$ cat config.mk
export PLATFORM = asap7
export DESIGN_NAME = apb_cfg_arbiter_flat
export DESIGN_NICKNAME = d
export VERILOG_FILES = /design/src/rtl/apb_cfg_arbiter_if.sv /design/src/rtl/apb_cfg_arbiter.sv /design/src/flat_wrapper.sv
export SDC_FILE = /design/constraint.sdc
export NUM_CORES = 1
export LEC_CHECK = 0
export BUFFER_PORTS_ARGS = -buffer_cell BUFx2_ASAP7_75t_R
export CORE_ASPECT_RATIO = 0.75
export CORE_UTILIZATION = 50
export CORNER = WC
export CTS_CLUSTER_SIZE = 16
export DETAILED_ROUTE_END_ITERATION = 6
export PLACE_DENSITY = 0.82
export RECOVER_POWER = 100
export REMOVE_ABC_BUFFERS = 1
export SLEW_MARGIN = 20
export SYNTH_ARGS = -nofsm -noshare
export SYNTH_HDL_FRONTEND = slang
export SYNTH_SLANG_ARGS = --single-unit
$ cat constraint.sdc
# times in ps, capacitances in fF
create_clock -name clk -period 378 [get_ports clk]
set_input_delay 56.7 -clock clk [delete_from_list [all_inputs] [get_ports clk]]
set_output_delay 56.7 -clock clk [all_outputs]
set_load 2 [all_outputs]
$ cat src/rtl/apb_cfg_arbiter_if.sv
// Request/response channels for both requesters plus the APB bus of apb_cfg_arbiter.
// The master modport is the arbiter's view; slave is the surrounding environment.
interface apb_cfg_arbiter_if #(
    parameter int ADDR_W = 12,
    parameter int DATA_W = 32
);
    logic              req0_valid;
    logic              req0_ready;
    logic              req0_write;
    logic [ADDR_W-1:0] req0_addr;
    logic [DATA_W-1:0] req0_wdata;
    logic              rsp0_valid;
    logic [DATA_W-1:0] rsp0_rdata;
    logic              rsp0_err;

    logic              req1_valid;
    logic              req1_ready;
    logic              req1_write;
    logic [ADDR_W-1:0] req1_addr;
    logic [DATA_W-1:0] req1_wdata;
    logic              rsp1_valid;
    logic [DATA_W-1:0] rsp1_rdata;
    logic              rsp1_err;

    logic [ADDR_W-1:0] paddr;
    logic [DATA_W-1:0] pwdata;
    logic              pwrite;
    logic              psel;
    logic              penable;
    logic [DATA_W-1:0] prdata;
    logic              pready;
    logic              pslverr;

    modport master (
        input  req0_valid, req0_write, req0_addr, req0_wdata,
        output req0_ready, rsp0_valid, rsp0_rdata, rsp0_err,
        input  req1_valid, req1_write, req1_addr, req1_wdata,
        output req1_ready, rsp1_valid, rsp1_rdata, rsp1_err,
        output paddr, pwdata, pwrite, psel, penable,
        input  prdata, pready, pslverr
    );

    modport slave (
        output req0_valid, req0_write, req0_addr, req0_wdata,
        input  req0_ready, rsp0_valid, rsp0_rdata, rsp0_err,
        output req1_valid, req1_write, req1_addr, req1_wdata,
        input  req1_ready, rsp1_valid, rsp1_rdata, rsp1_err,
        input  paddr, pwdata, pwrite, psel, penable,
        output prdata, pready, pslverr
    );
endinterface

$ cat src/rtl/apb_cfg_arbiter.sv
// Round-robin two-requester arbiter driving one APB SETUP/ACCESS transfer per grant.
// Optional ACCESS-phase watchdog enabled by defining APB_TIMEOUT_EN.
module apb_cfg_arbiter #(
    parameter int ADDR_W  = 12,
    parameter int DATA_W  = 32,
    parameter int TIMEOUT = 16
) (
    input  logic                clk,
    input  logic                rst,
    apb_cfg_arbiter_if.master   bus,
    output logic                busy,
    output logic                grant_id
);

    typedef enum logic [1:0] {
        IDLE   = 2'd0,
        SETUP  = 2'd1,
        ACCESS = 2'd2
    } state_e;

    state_e            state_q, state_d;
    logic              last_q, last_d;
    logic              grant_id_q, grant_id_d;
    logic [ADDR_W-1:0] paddr_q, paddr_d;
    logic [DATA_W-1:0] pwdata_q, pwdata_d;
    logic              pwrite_q, pwrite_d;
    logic              rsp0_valid_q, rsp0_valid_d;
    logic              rsp1_valid_q, rsp1_valid_d;
    logic [DATA_W-1:0] rsp0_rdata_q, rsp0_rdata_d;
    logic [DATA_W-1:0] rsp1_rdata_q, rsp1_rdata_d;
    logic              rsp0_err_q, rsp0_err_d;
    logic              rsp1_err_q, rsp1_err_d;

    logic              grant;
    logic              rdy0, rdy1;
    logic              accept;
    logic              done;
    logic              done_err;
    logic [DATA_W-1:0] done_rdata;

    if (TIMEOUT < 1) begin : g_bad_timeout
        $error("apb_cfg_arbiter: TIMEOUT must be at least 1");
    end

`ifdef APB_TIMEOUT_EN
    localparam int CNT_W = $clog2(TIMEOUT + 1);
    localparam logic [CNT_W-1:0] TMO_LAST = CNT_W'(TIMEOUT - 1);
    logic [CNT_W-1:0] tmo_cnt_q, tmo_cnt_d;
`endif

    // On contention the requester that did not win last time gets the bus.
    always_comb begin
        grant = bus.req1_valid;
        if (bus.req0_valid && bus.req1_valid) begin
            grant = ~last_q;
        end
    end

    assign rdy0   = (state_q == IDLE) && !grant;
    assign rdy1   = (state_q == IDLE) &&  grant;
    assign accept = (bus.req0_valid && rdy0) || (bus.req1_valid && rdy1);

    always_comb begin
        state_d      = state_q;
        last_d       = last_q;
        grant_id_d   = grant_id_q;
        paddr_d      = paddr_q;
        pwdata_d     = pwdata_q;
        pwrite_d     = pwrite_q;
        rsp0_valid_d = 1'b0;
        rsp1_valid_d = 1'b0;
        rsp0_rdata_d = rsp0_rdata_q;
        rsp1_rdata_d = rsp1_rdata_q;
        rsp0_err_d   = rsp0_err_q;
        rsp1_err_d   = rsp1_err_q;
        done         = 1'b0;
        done_err     = 1'b0;
        done_rdata   = '0;
`ifdef APB_TIMEOUT_EN
        tmo_cnt_d    = tmo_cnt_q;
`endif

        case (state_q)
            IDLE: begin
                if (accept) begin
                    state_d    = SETUP;
                    last_d     = grant;
                    grant_id_d = grant;
                    paddr_d    = grant ? bus.req1_addr  : bus.req0_addr;
                    pwdata_d   = grant ? bus.req1_wdata : bus.req0_wdata;
                    pwrite_d   = grant ? bus.req1_write : bus.req0_write;
                end
            end
            SETUP: begin
                state_d = ACCESS;
`ifdef APB_TIMEOUT_EN
                tmo_cnt_d = '0;
`endif
            end
            ACCESS: begin
                if (bus.pready) begin
                    done       = 1'b1;
                    done_err   = bus.pslverr;
                    done_rdata = pwrite_q ? '0 : bus.prdata;
                end
`ifdef APB_TIMEOUT_EN
                else if (tmo_cnt_q == TMO_LAST) begin
                    done       = 1'b1;
                    done_err   = 1'b1;
                    done_rdata = '0;
                end else begin
                    tmo_cnt_d = tmo_cnt_q + 1'b1;
                end
`endif
            end
            default: state_d = IDLE;
        endcase

        // Completion routes the result only to the requester that owns the transfer.
        if (done) begin
            state_d = IDLE;
            if (grant_id_q) begin
                rsp1_valid_d = 1'b1;
                rsp1_rdata_d = done_rdata;
                rsp1_err_d   = done_err;
            end else begin
                rsp0_valid_d = 1'b1;
                rsp0_rdata_d = done_rdata;
                rsp0_err_d   = done_err;
            end
        end
    end

    always_ff @(posedge clk) begin
        if (rst) begin
            state_q      <= IDLE;
            last_q       <= 1'b1;
            grant_id_q   <= 1'b0;
            paddr_q      <= '0;
            pwdata_q     <= '0;
            pwrite_q     <= 1'b0;
            rsp0_valid_q <= 1'b0;
            rsp1_valid_q <= 1'b0;
            rsp0_rdata_q <= '0;
            rsp1_rdata_q <= '0;
            rsp0_err_q   <= 1'b0;
            rsp1_err_q   <= 1'b0;
        end else begin
            state_q      <= state_d;
            last_q       <= last_d;
            grant_id_q   <= grant_id_d;
            paddr_q      <= paddr_d;
            pwdata_q     <= pwdata_d;
            pwrite_q     <= pwrite_d;
            rsp0_valid_q <= rsp0_valid_d;
            rsp1_valid_q <= rsp1_valid_d;
            rsp0_rdata_q <= rsp0_rdata_d;
            rsp1_rdata_q <= rsp1_rdata_d;
            rsp0_err_q   <= rsp0_err_d;
            rsp1_err_q   <= rsp1_err_d;
        end
    end

`ifdef APB_TIMEOUT_EN
    always_ff @(posedge clk) begin
        if (rst) begin
            tmo_cnt_q <= '0;
        end else begin
            tmo_cnt_q <= tmo_cnt_d;
        end
    end
`endif

    assign bus.req0_ready = rdy0;
    assign bus.req1_ready = rdy1;
    assign bus.rsp0_valid = rsp0_valid_q;
    assign bus.rsp1_valid = rsp1_valid_q;
    assign bus.rsp0_rdata = rsp0_rdata_q;
    assign bus.rsp1_rdata = rsp1_rdata_q;
    assign bus.rsp0_err   = rsp0_err_q;
    assign bus.rsp1_err   = rsp1_err_q;
    assign bus.paddr      = paddr_q;
    assign bus.pwdata     = pwdata_q;
    assign bus.pwrite     = pwrite_q;
    assign bus.psel       = (state_q != IDLE);
    assign bus.penable    = (state_q == ACCESS);
    assign busy           = (state_q != IDLE);
    assign grant_id       = grant_id_q;

endmodule

$ cat src/flat_wrapper.sv
// flat-port wrapper written by rule: the top's interface ports become plain ports
module apb_cfg_arbiter_flat 
#(
    parameter int ADDR_W  = 12,
    parameter int DATA_W  = 32,
    parameter int TIMEOUT = 16
)
  (clk, rst, busy, grant_id, bus_req0_valid, bus_req0_write, bus_req0_addr, bus_req0_wdata, bus_req0_ready, bus_rsp0_valid, bus_rsp0_rdata, bus_rsp0_err, bus_req1_valid, bus_req1_write, bus_req1_addr, bus_req1_wdata, bus_req1_ready, bus_rsp1_valid, bus_rsp1_rdata, bus_rsp1_err, bus_paddr, bus_pwdata, bus_pwrite, bus_psel, bus_penable, bus_prdata, bus_pready, bus_pslverr);
  apb_cfg_arbiter_if #(.ADDR_W(ADDR_W), .DATA_W(DATA_W)) bus_i ();
  input  logic clk;
  input  logic rst;
  output logic busy;
  output logic grant_id;
  input wire logic [$bits(bus_i.req0_valid)-1:0] bus_req0_valid;
  input wire logic [$bits(bus_i.req0_write)-1:0] bus_req0_write;
  input wire logic [$bits(bus_i.req0_addr)-1:0] bus_req0_addr;
  input wire logic [$bits(bus_i.req0_wdata)-1:0] bus_req0_wdata;
  output wire logic [$bits(bus_i.req0_ready)-1:0] bus_req0_ready;
  output wire logic [$bits(bus_i.rsp0_valid)-1:0] bus_rsp0_valid;
  output wire logic [$bits(bus_i.rsp0_rdata)-1:0] bus_rsp0_rdata;
  output wire logic [$bits(bus_i.rsp0_err)-1:0] bus_rsp0_err;
  input wire logic [$bits(bus_i.req1_valid)-1:0] bus_req1_valid;
  input wire logic [$bits(bus_i.req1_write)-1:0] bus_req1_write;
  input wire logic [$bits(bus_i.req1_addr)-1:0] bus_req1_addr;
  input wire logic [$bits(bus_i.req1_wdata)-1:0] bus_req1_wdata;
  output wire logic [$bits(bus_i.req1_ready)-1:0] bus_req1_ready;
  output wire logic [$bits(bus_i.rsp1_valid)-1:0] bus_rsp1_valid;
  output wire logic [$bits(bus_i.rsp1_rdata)-1:0] bus_rsp1_rdata;
  output wire logic [$bits(bus_i.rsp1_err)-1:0] bus_rsp1_err;
  output wire logic [$bits(bus_i.paddr)-1:0] bus_paddr;
  output wire logic [$bits(bus_i.pwdata)-1:0] bus_pwdata;
  output wire logic [$bits(bus_i.pwrite)-1:0] bus_pwrite;
  output wire logic [$bits(bus_i.psel)-1:0] bus_psel;
  output wire logic [$bits(bus_i.penable)-1:0] bus_penable;
  input wire logic [$bits(bus_i.prdata)-1:0] bus_prdata;
  input wire logic [$bits(bus_i.pready)-1:0] bus_pready;
  input wire logic [$bits(bus_i.pslverr)-1:0] bus_pslverr;
  assign bus_i.req0_valid = bus_req0_valid;
  assign bus_i.req0_write = bus_req0_write;
  assign bus_i.req0_addr = bus_req0_addr;
  assign bus_i.req0_wdata = bus_req0_wdata;
  assign bus_req0_ready = bus_i.req0_ready;
  assign bus_rsp0_valid = bus_i.rsp0_valid;
  assign bus_rsp0_rdata = bus_i.rsp0_rdata;
  assign bus_rsp0_err = bus_i.rsp0_err;
  assign bus_i.req1_valid = bus_req1_valid;
  assign bus_i.req1_write = bus_req1_write;
  assign bus_i.req1_addr = bus_req1_addr;
  assign bus_i.req1_wdata = bus_req1_wdata;
  assign bus_req1_ready = bus_i.req1_ready;
  assign bus_rsp1_valid = bus_i.rsp1_valid;
  assign bus_rsp1_rdata = bus_i.rsp1_rdata;
  assign bus_rsp1_err = bus_i.rsp1_err;
  assign bus_paddr = bus_i.paddr;
  assign bus_pwdata = bus_i.pwdata;
  assign bus_pwrite = bus_i.pwrite;
  assign bus_psel = bus_i.psel;
  assign bus_penable = bus_i.penable;
  assign bus_i.prdata = bus_prdata;
  assign bus_i.pready = bus_pready;
  assign bus_i.pslverr = bus_pslverr;
  apb_cfg_arbiter #(.ADDR_W(ADDR_W), .DATA_W(DATA_W), .TIMEOUT(TIMEOUT)) u_core (.clk(clk), .rst(rst), .bus(bus_i), .busy(busy), .grant_id(grant_id));
endmodule
==> run metrics <==
overflow left after global routing 0; delay of the slowest critical-path stage 80 ps; Max Transition Viols Final 0; final routed wirelength across all metal layers approximately 1900 µm; register-to-register setup slack -9 ps; width of the die roughly 17 µm; synth-to-layout area growth 26.4%; fraction of the cycle the final worst path needs 103%; r2r endpoint u_core.bus.paddr[5]$_SDFFE_PP0P_; part of the Yosys area used for sequential elements around 43%; GPL Wtd Cong between 0.5 and 0.6; minimum setup slack in the final design -9.91 ps; maximum operating frequency 2580 MHz; biggest fanout along the worst timing path 2; worst max-slew margin expressed relative to the limit between 40 and 50%; number of diodes 0; data arrival time of the critical path approximately 330 ps; largest area contributor in the synthesized netlist DFFHQNx1; Routed M4 length 379 µm; Routed wire per std cell approximately 1.9 µm; core box area 157 µm²; area share of the leading cell type in the synthesized netlist around 43%; result of the run finished with violations; startpoint kind of the worst setup timing path register; number of global-route vias before repair between 5000 and 6000; wire length the detailed router placed on M2 637 µm; CTS clock-pin slew for the worst setup and hold paths slightly below 20 ps; number of clock buffers inserted by TritonCTS 17; final non-filler cell total 962; remaining number of nets flagged by the antenna check after routing 0; global-route usage over all layers 10.5%; Mapped Avg Cell Area roughly 0.12 µm²; number of remaining DRC errors 0; count of cell instances traversed by the critical path 4; setup repair after global routing missed its margin yes; number of setup violations in the final report 11; Die Outline Area roughly 210 µm²; worst path required time approximately 320 ps; classification of the worst-slack hold path in2reg; number of distinct library cells after synthesis 21; First DRT Iteration DRCs 156; PD cells 8290 mW/mm²; total number of placement rows 40; starting density of the core about half; leading post-synthesis cells by cell area DFFHQNx1 (43%), BUFx2 (9.6%), AO32x1 (9.4%); minimum clock period after layout 388 ps; aggregate negative setup slack -55.6 ps; clk buf depth 2; final hold violation count 0; Critical Path End Type output port; Mapped Area between 70 and 80 µm²; Post-DP HPWL 1310 µm; Hold Crit Depth 4; number of primary I/O pins 247; endpoint of the most critical setup path bus_req1_ready; via density per instance about 6.5; count of vias placed by the detailed router between 6000 and 7000; origin of the worst setup path u_core.last_q$_SDFFE_PP1P_; worst setup skew after layout 6.72 ps; Buffers on Ports 246; source of the worst hold timing path bus_pready; register bit count reported by yosys 117; number of levels in the clock H-tree 4; routed length on M3 between 700 and 800 µm; total chip power around 0.00083 W; cell count after placement 854; leakage power approximately 1300 nW; Worst Max-Slew Pin Slew ~160 ps; delay-heaviest family, CP flip-flops; cells along the critical path BUFx3 -> OA21x2 -> AND2x4 -> BUFx6f; maximum number of pins on one net before global-route repair 51; worst reg2reg startpoint u_core.state_q[1]$_SDFFE_PP0P_; final layout net count between 900 and 1000; DIE HEIGHT about 13 µm; wire length of the first global-routing pass between 2000 and 3000 µm; clock latency at the later pin of the worst-skew pair ~120 ps; number of synthesis warnings 1; clock root buffer master BUFx4; most frequent standard cell in the layout excluding fill and tap cells BUFx2; post-place instance area 89.3 µm²; fraction of final layout cells with drive strength greater than 1 a little over half; clock tree from TritonCTS built; number of filler instances in the final layout between 700 and 800; highest ir drop seen on vdd approximately 4.3 mV; Clock Sinks approximately 120; CP Class reg2out; depth of the worst register-to-register path 6; CP bufs+invs 2; Design Area, Final roughly 100 µm²; master of the slowest instance on the critical path DFFHQNx1; worst slack, placed between 30 and 40 ps; violated checks setup timing; number of max-capacitance violations reported 0; detailed-routing iteration count for the pre-antenna-repair pass 4; Post-Syn Instances ~660; most frequent cells in the layout BUFx2 (326), INVx1 (118), DFFHQNx1 (117), AO32x1 (64), AND2x2 (52)
## how the worst min path moves through the flow
stage	to	slack, ps
final	u_core.state_q[1]$_SDFFE_PP0P_	6
after global routing	u_core.state_q[1]$_SDFFE_PP0P_	0.3
after CTS	u_core.bus.rsp0_rdata[28]$_SDFFE_PP0P_	0.02
after detailed placement	u_core.bus.rsp1_rdata[20]$_SDFFE_PP0P_	95
after global placement	u_core.bus.rsp0_rdata[21]$_SDFFE_PP0P_	94
after floorplan	u_core.state_q[1]$_SDFFE_PP0P_	52
## cells in the mapped netlist
| master | count |
|---|---|
| NAND2x1 | 45 |
| OAI21x1 | 2 |
| INVx3 | 1 |
| OA211x2 | 45 |
| OA21x2 | 5 |
| BUFx12f | 3 |
| INVx1 | 119 |
| OR3x1 | 1 |
| AO32x1 | 64 |
| BUFx3 | 39 |
| DFFHQNx1 | 117 |
| AND3x4 | 1 |
| BUFx4f | 2 |
| AO21x1 | 45 |
| AND2x2 | 53 |
| AND4x2 | 2 |
| AO221x1 | 1 |
| AND2x4 | 2 |
| BUFx6f | 4 |
| BUFx2 | 105 |
| NOR2x1 | 7 |
## per-layer routing
layer | GRT usage (%) | part of all wire [%] | vias to the layer above
M7 | 0 | 0 | -
M6 | 0 | 0 | 0
M3 | 18.1 | 42 | 579
M2 | 21.6 | 34 | 3044
M4 | 9.57 | 20 | 100
M1 | - | - | 2482
M5 | 3.15 | 3.7 | 0
## worst min-delay path: stages
cell	delay (ps)
BUFx2	25
OR3x1	25
OA21x2	26
NOR2x1	12
## per-stage QoR
stage / util (%) / hold WS, ps
detailed placement: 56.9 / 94.6
finish: 64.1 / 5.91
floorplan: - / 51.6
CTS: 63.8 / 0.0194
global placement: 56.9 / 93.6
global route: 64.1 / 0.281
## state kept, by name, summed over array words and instances (netlist names)
signal / count
u_core.bus.rsp1_rdata: 32
u_core.bus.paddr: 12
u_core.bus.rsp0_err: 1
u_core.bus.rsp0_rdata: 32
u_core.last_q: 1
u_core.bus.pwrite: 1
u_core.state_q: 2
u_core.bus.pwdata: 32
u_core.bus.rsp1_valid: 1
u_core.bus.rsp1_err: 1
u_core.bus.rsp0_valid: 1
u_core.grant_id: 1
## report_power, final
part	internal [W]	leakage, nW	switching (W)
Combinational	0.0000864	884	0.0000723
Sequential	0.000316	310	0.0000113
Clock	0.000233	114	0.000114
## kinds of logic after synthesis
kind of cell | Yosys count | share of synthesized area [%]
AOI/OAI and AO/OA | 162 | 22.0
buffers and inverters | 273 | 22.5
and+or+nand+nor | 111 | 12.6
DFF | 117 | 42.9
## final cells by class
| cell class | count | area [µm²] | area share, % |
|---|---|---|---|
| Multi-Input combinational cell | 273 | 27.6 | 27.4 |
| Sequential cell | 117 | 34.1 | 33.9 |
| Inverter | 120 | 5.29 | 5.26 |
| Timing Repair Buffer | 340 | 25.6 | 25.4 |
| Tap cell | 80 | 2.33 | 2.32 |
| Clock inverter | 3 | 0.248 | 0.246 |
| Clock buffer | 29 | 5.44 | 5.41 |
## repair_timing
action                                 in CTS  in global routing
endpoints found under the hold margin      67                  7
setup endpoints to repair                   3                  5
pin swaps                                   3                  1
hold buffers                               65                  5
setup buffers                               5                  2
resized for setup                           4                  2
(Power assumes the default switching activity.)
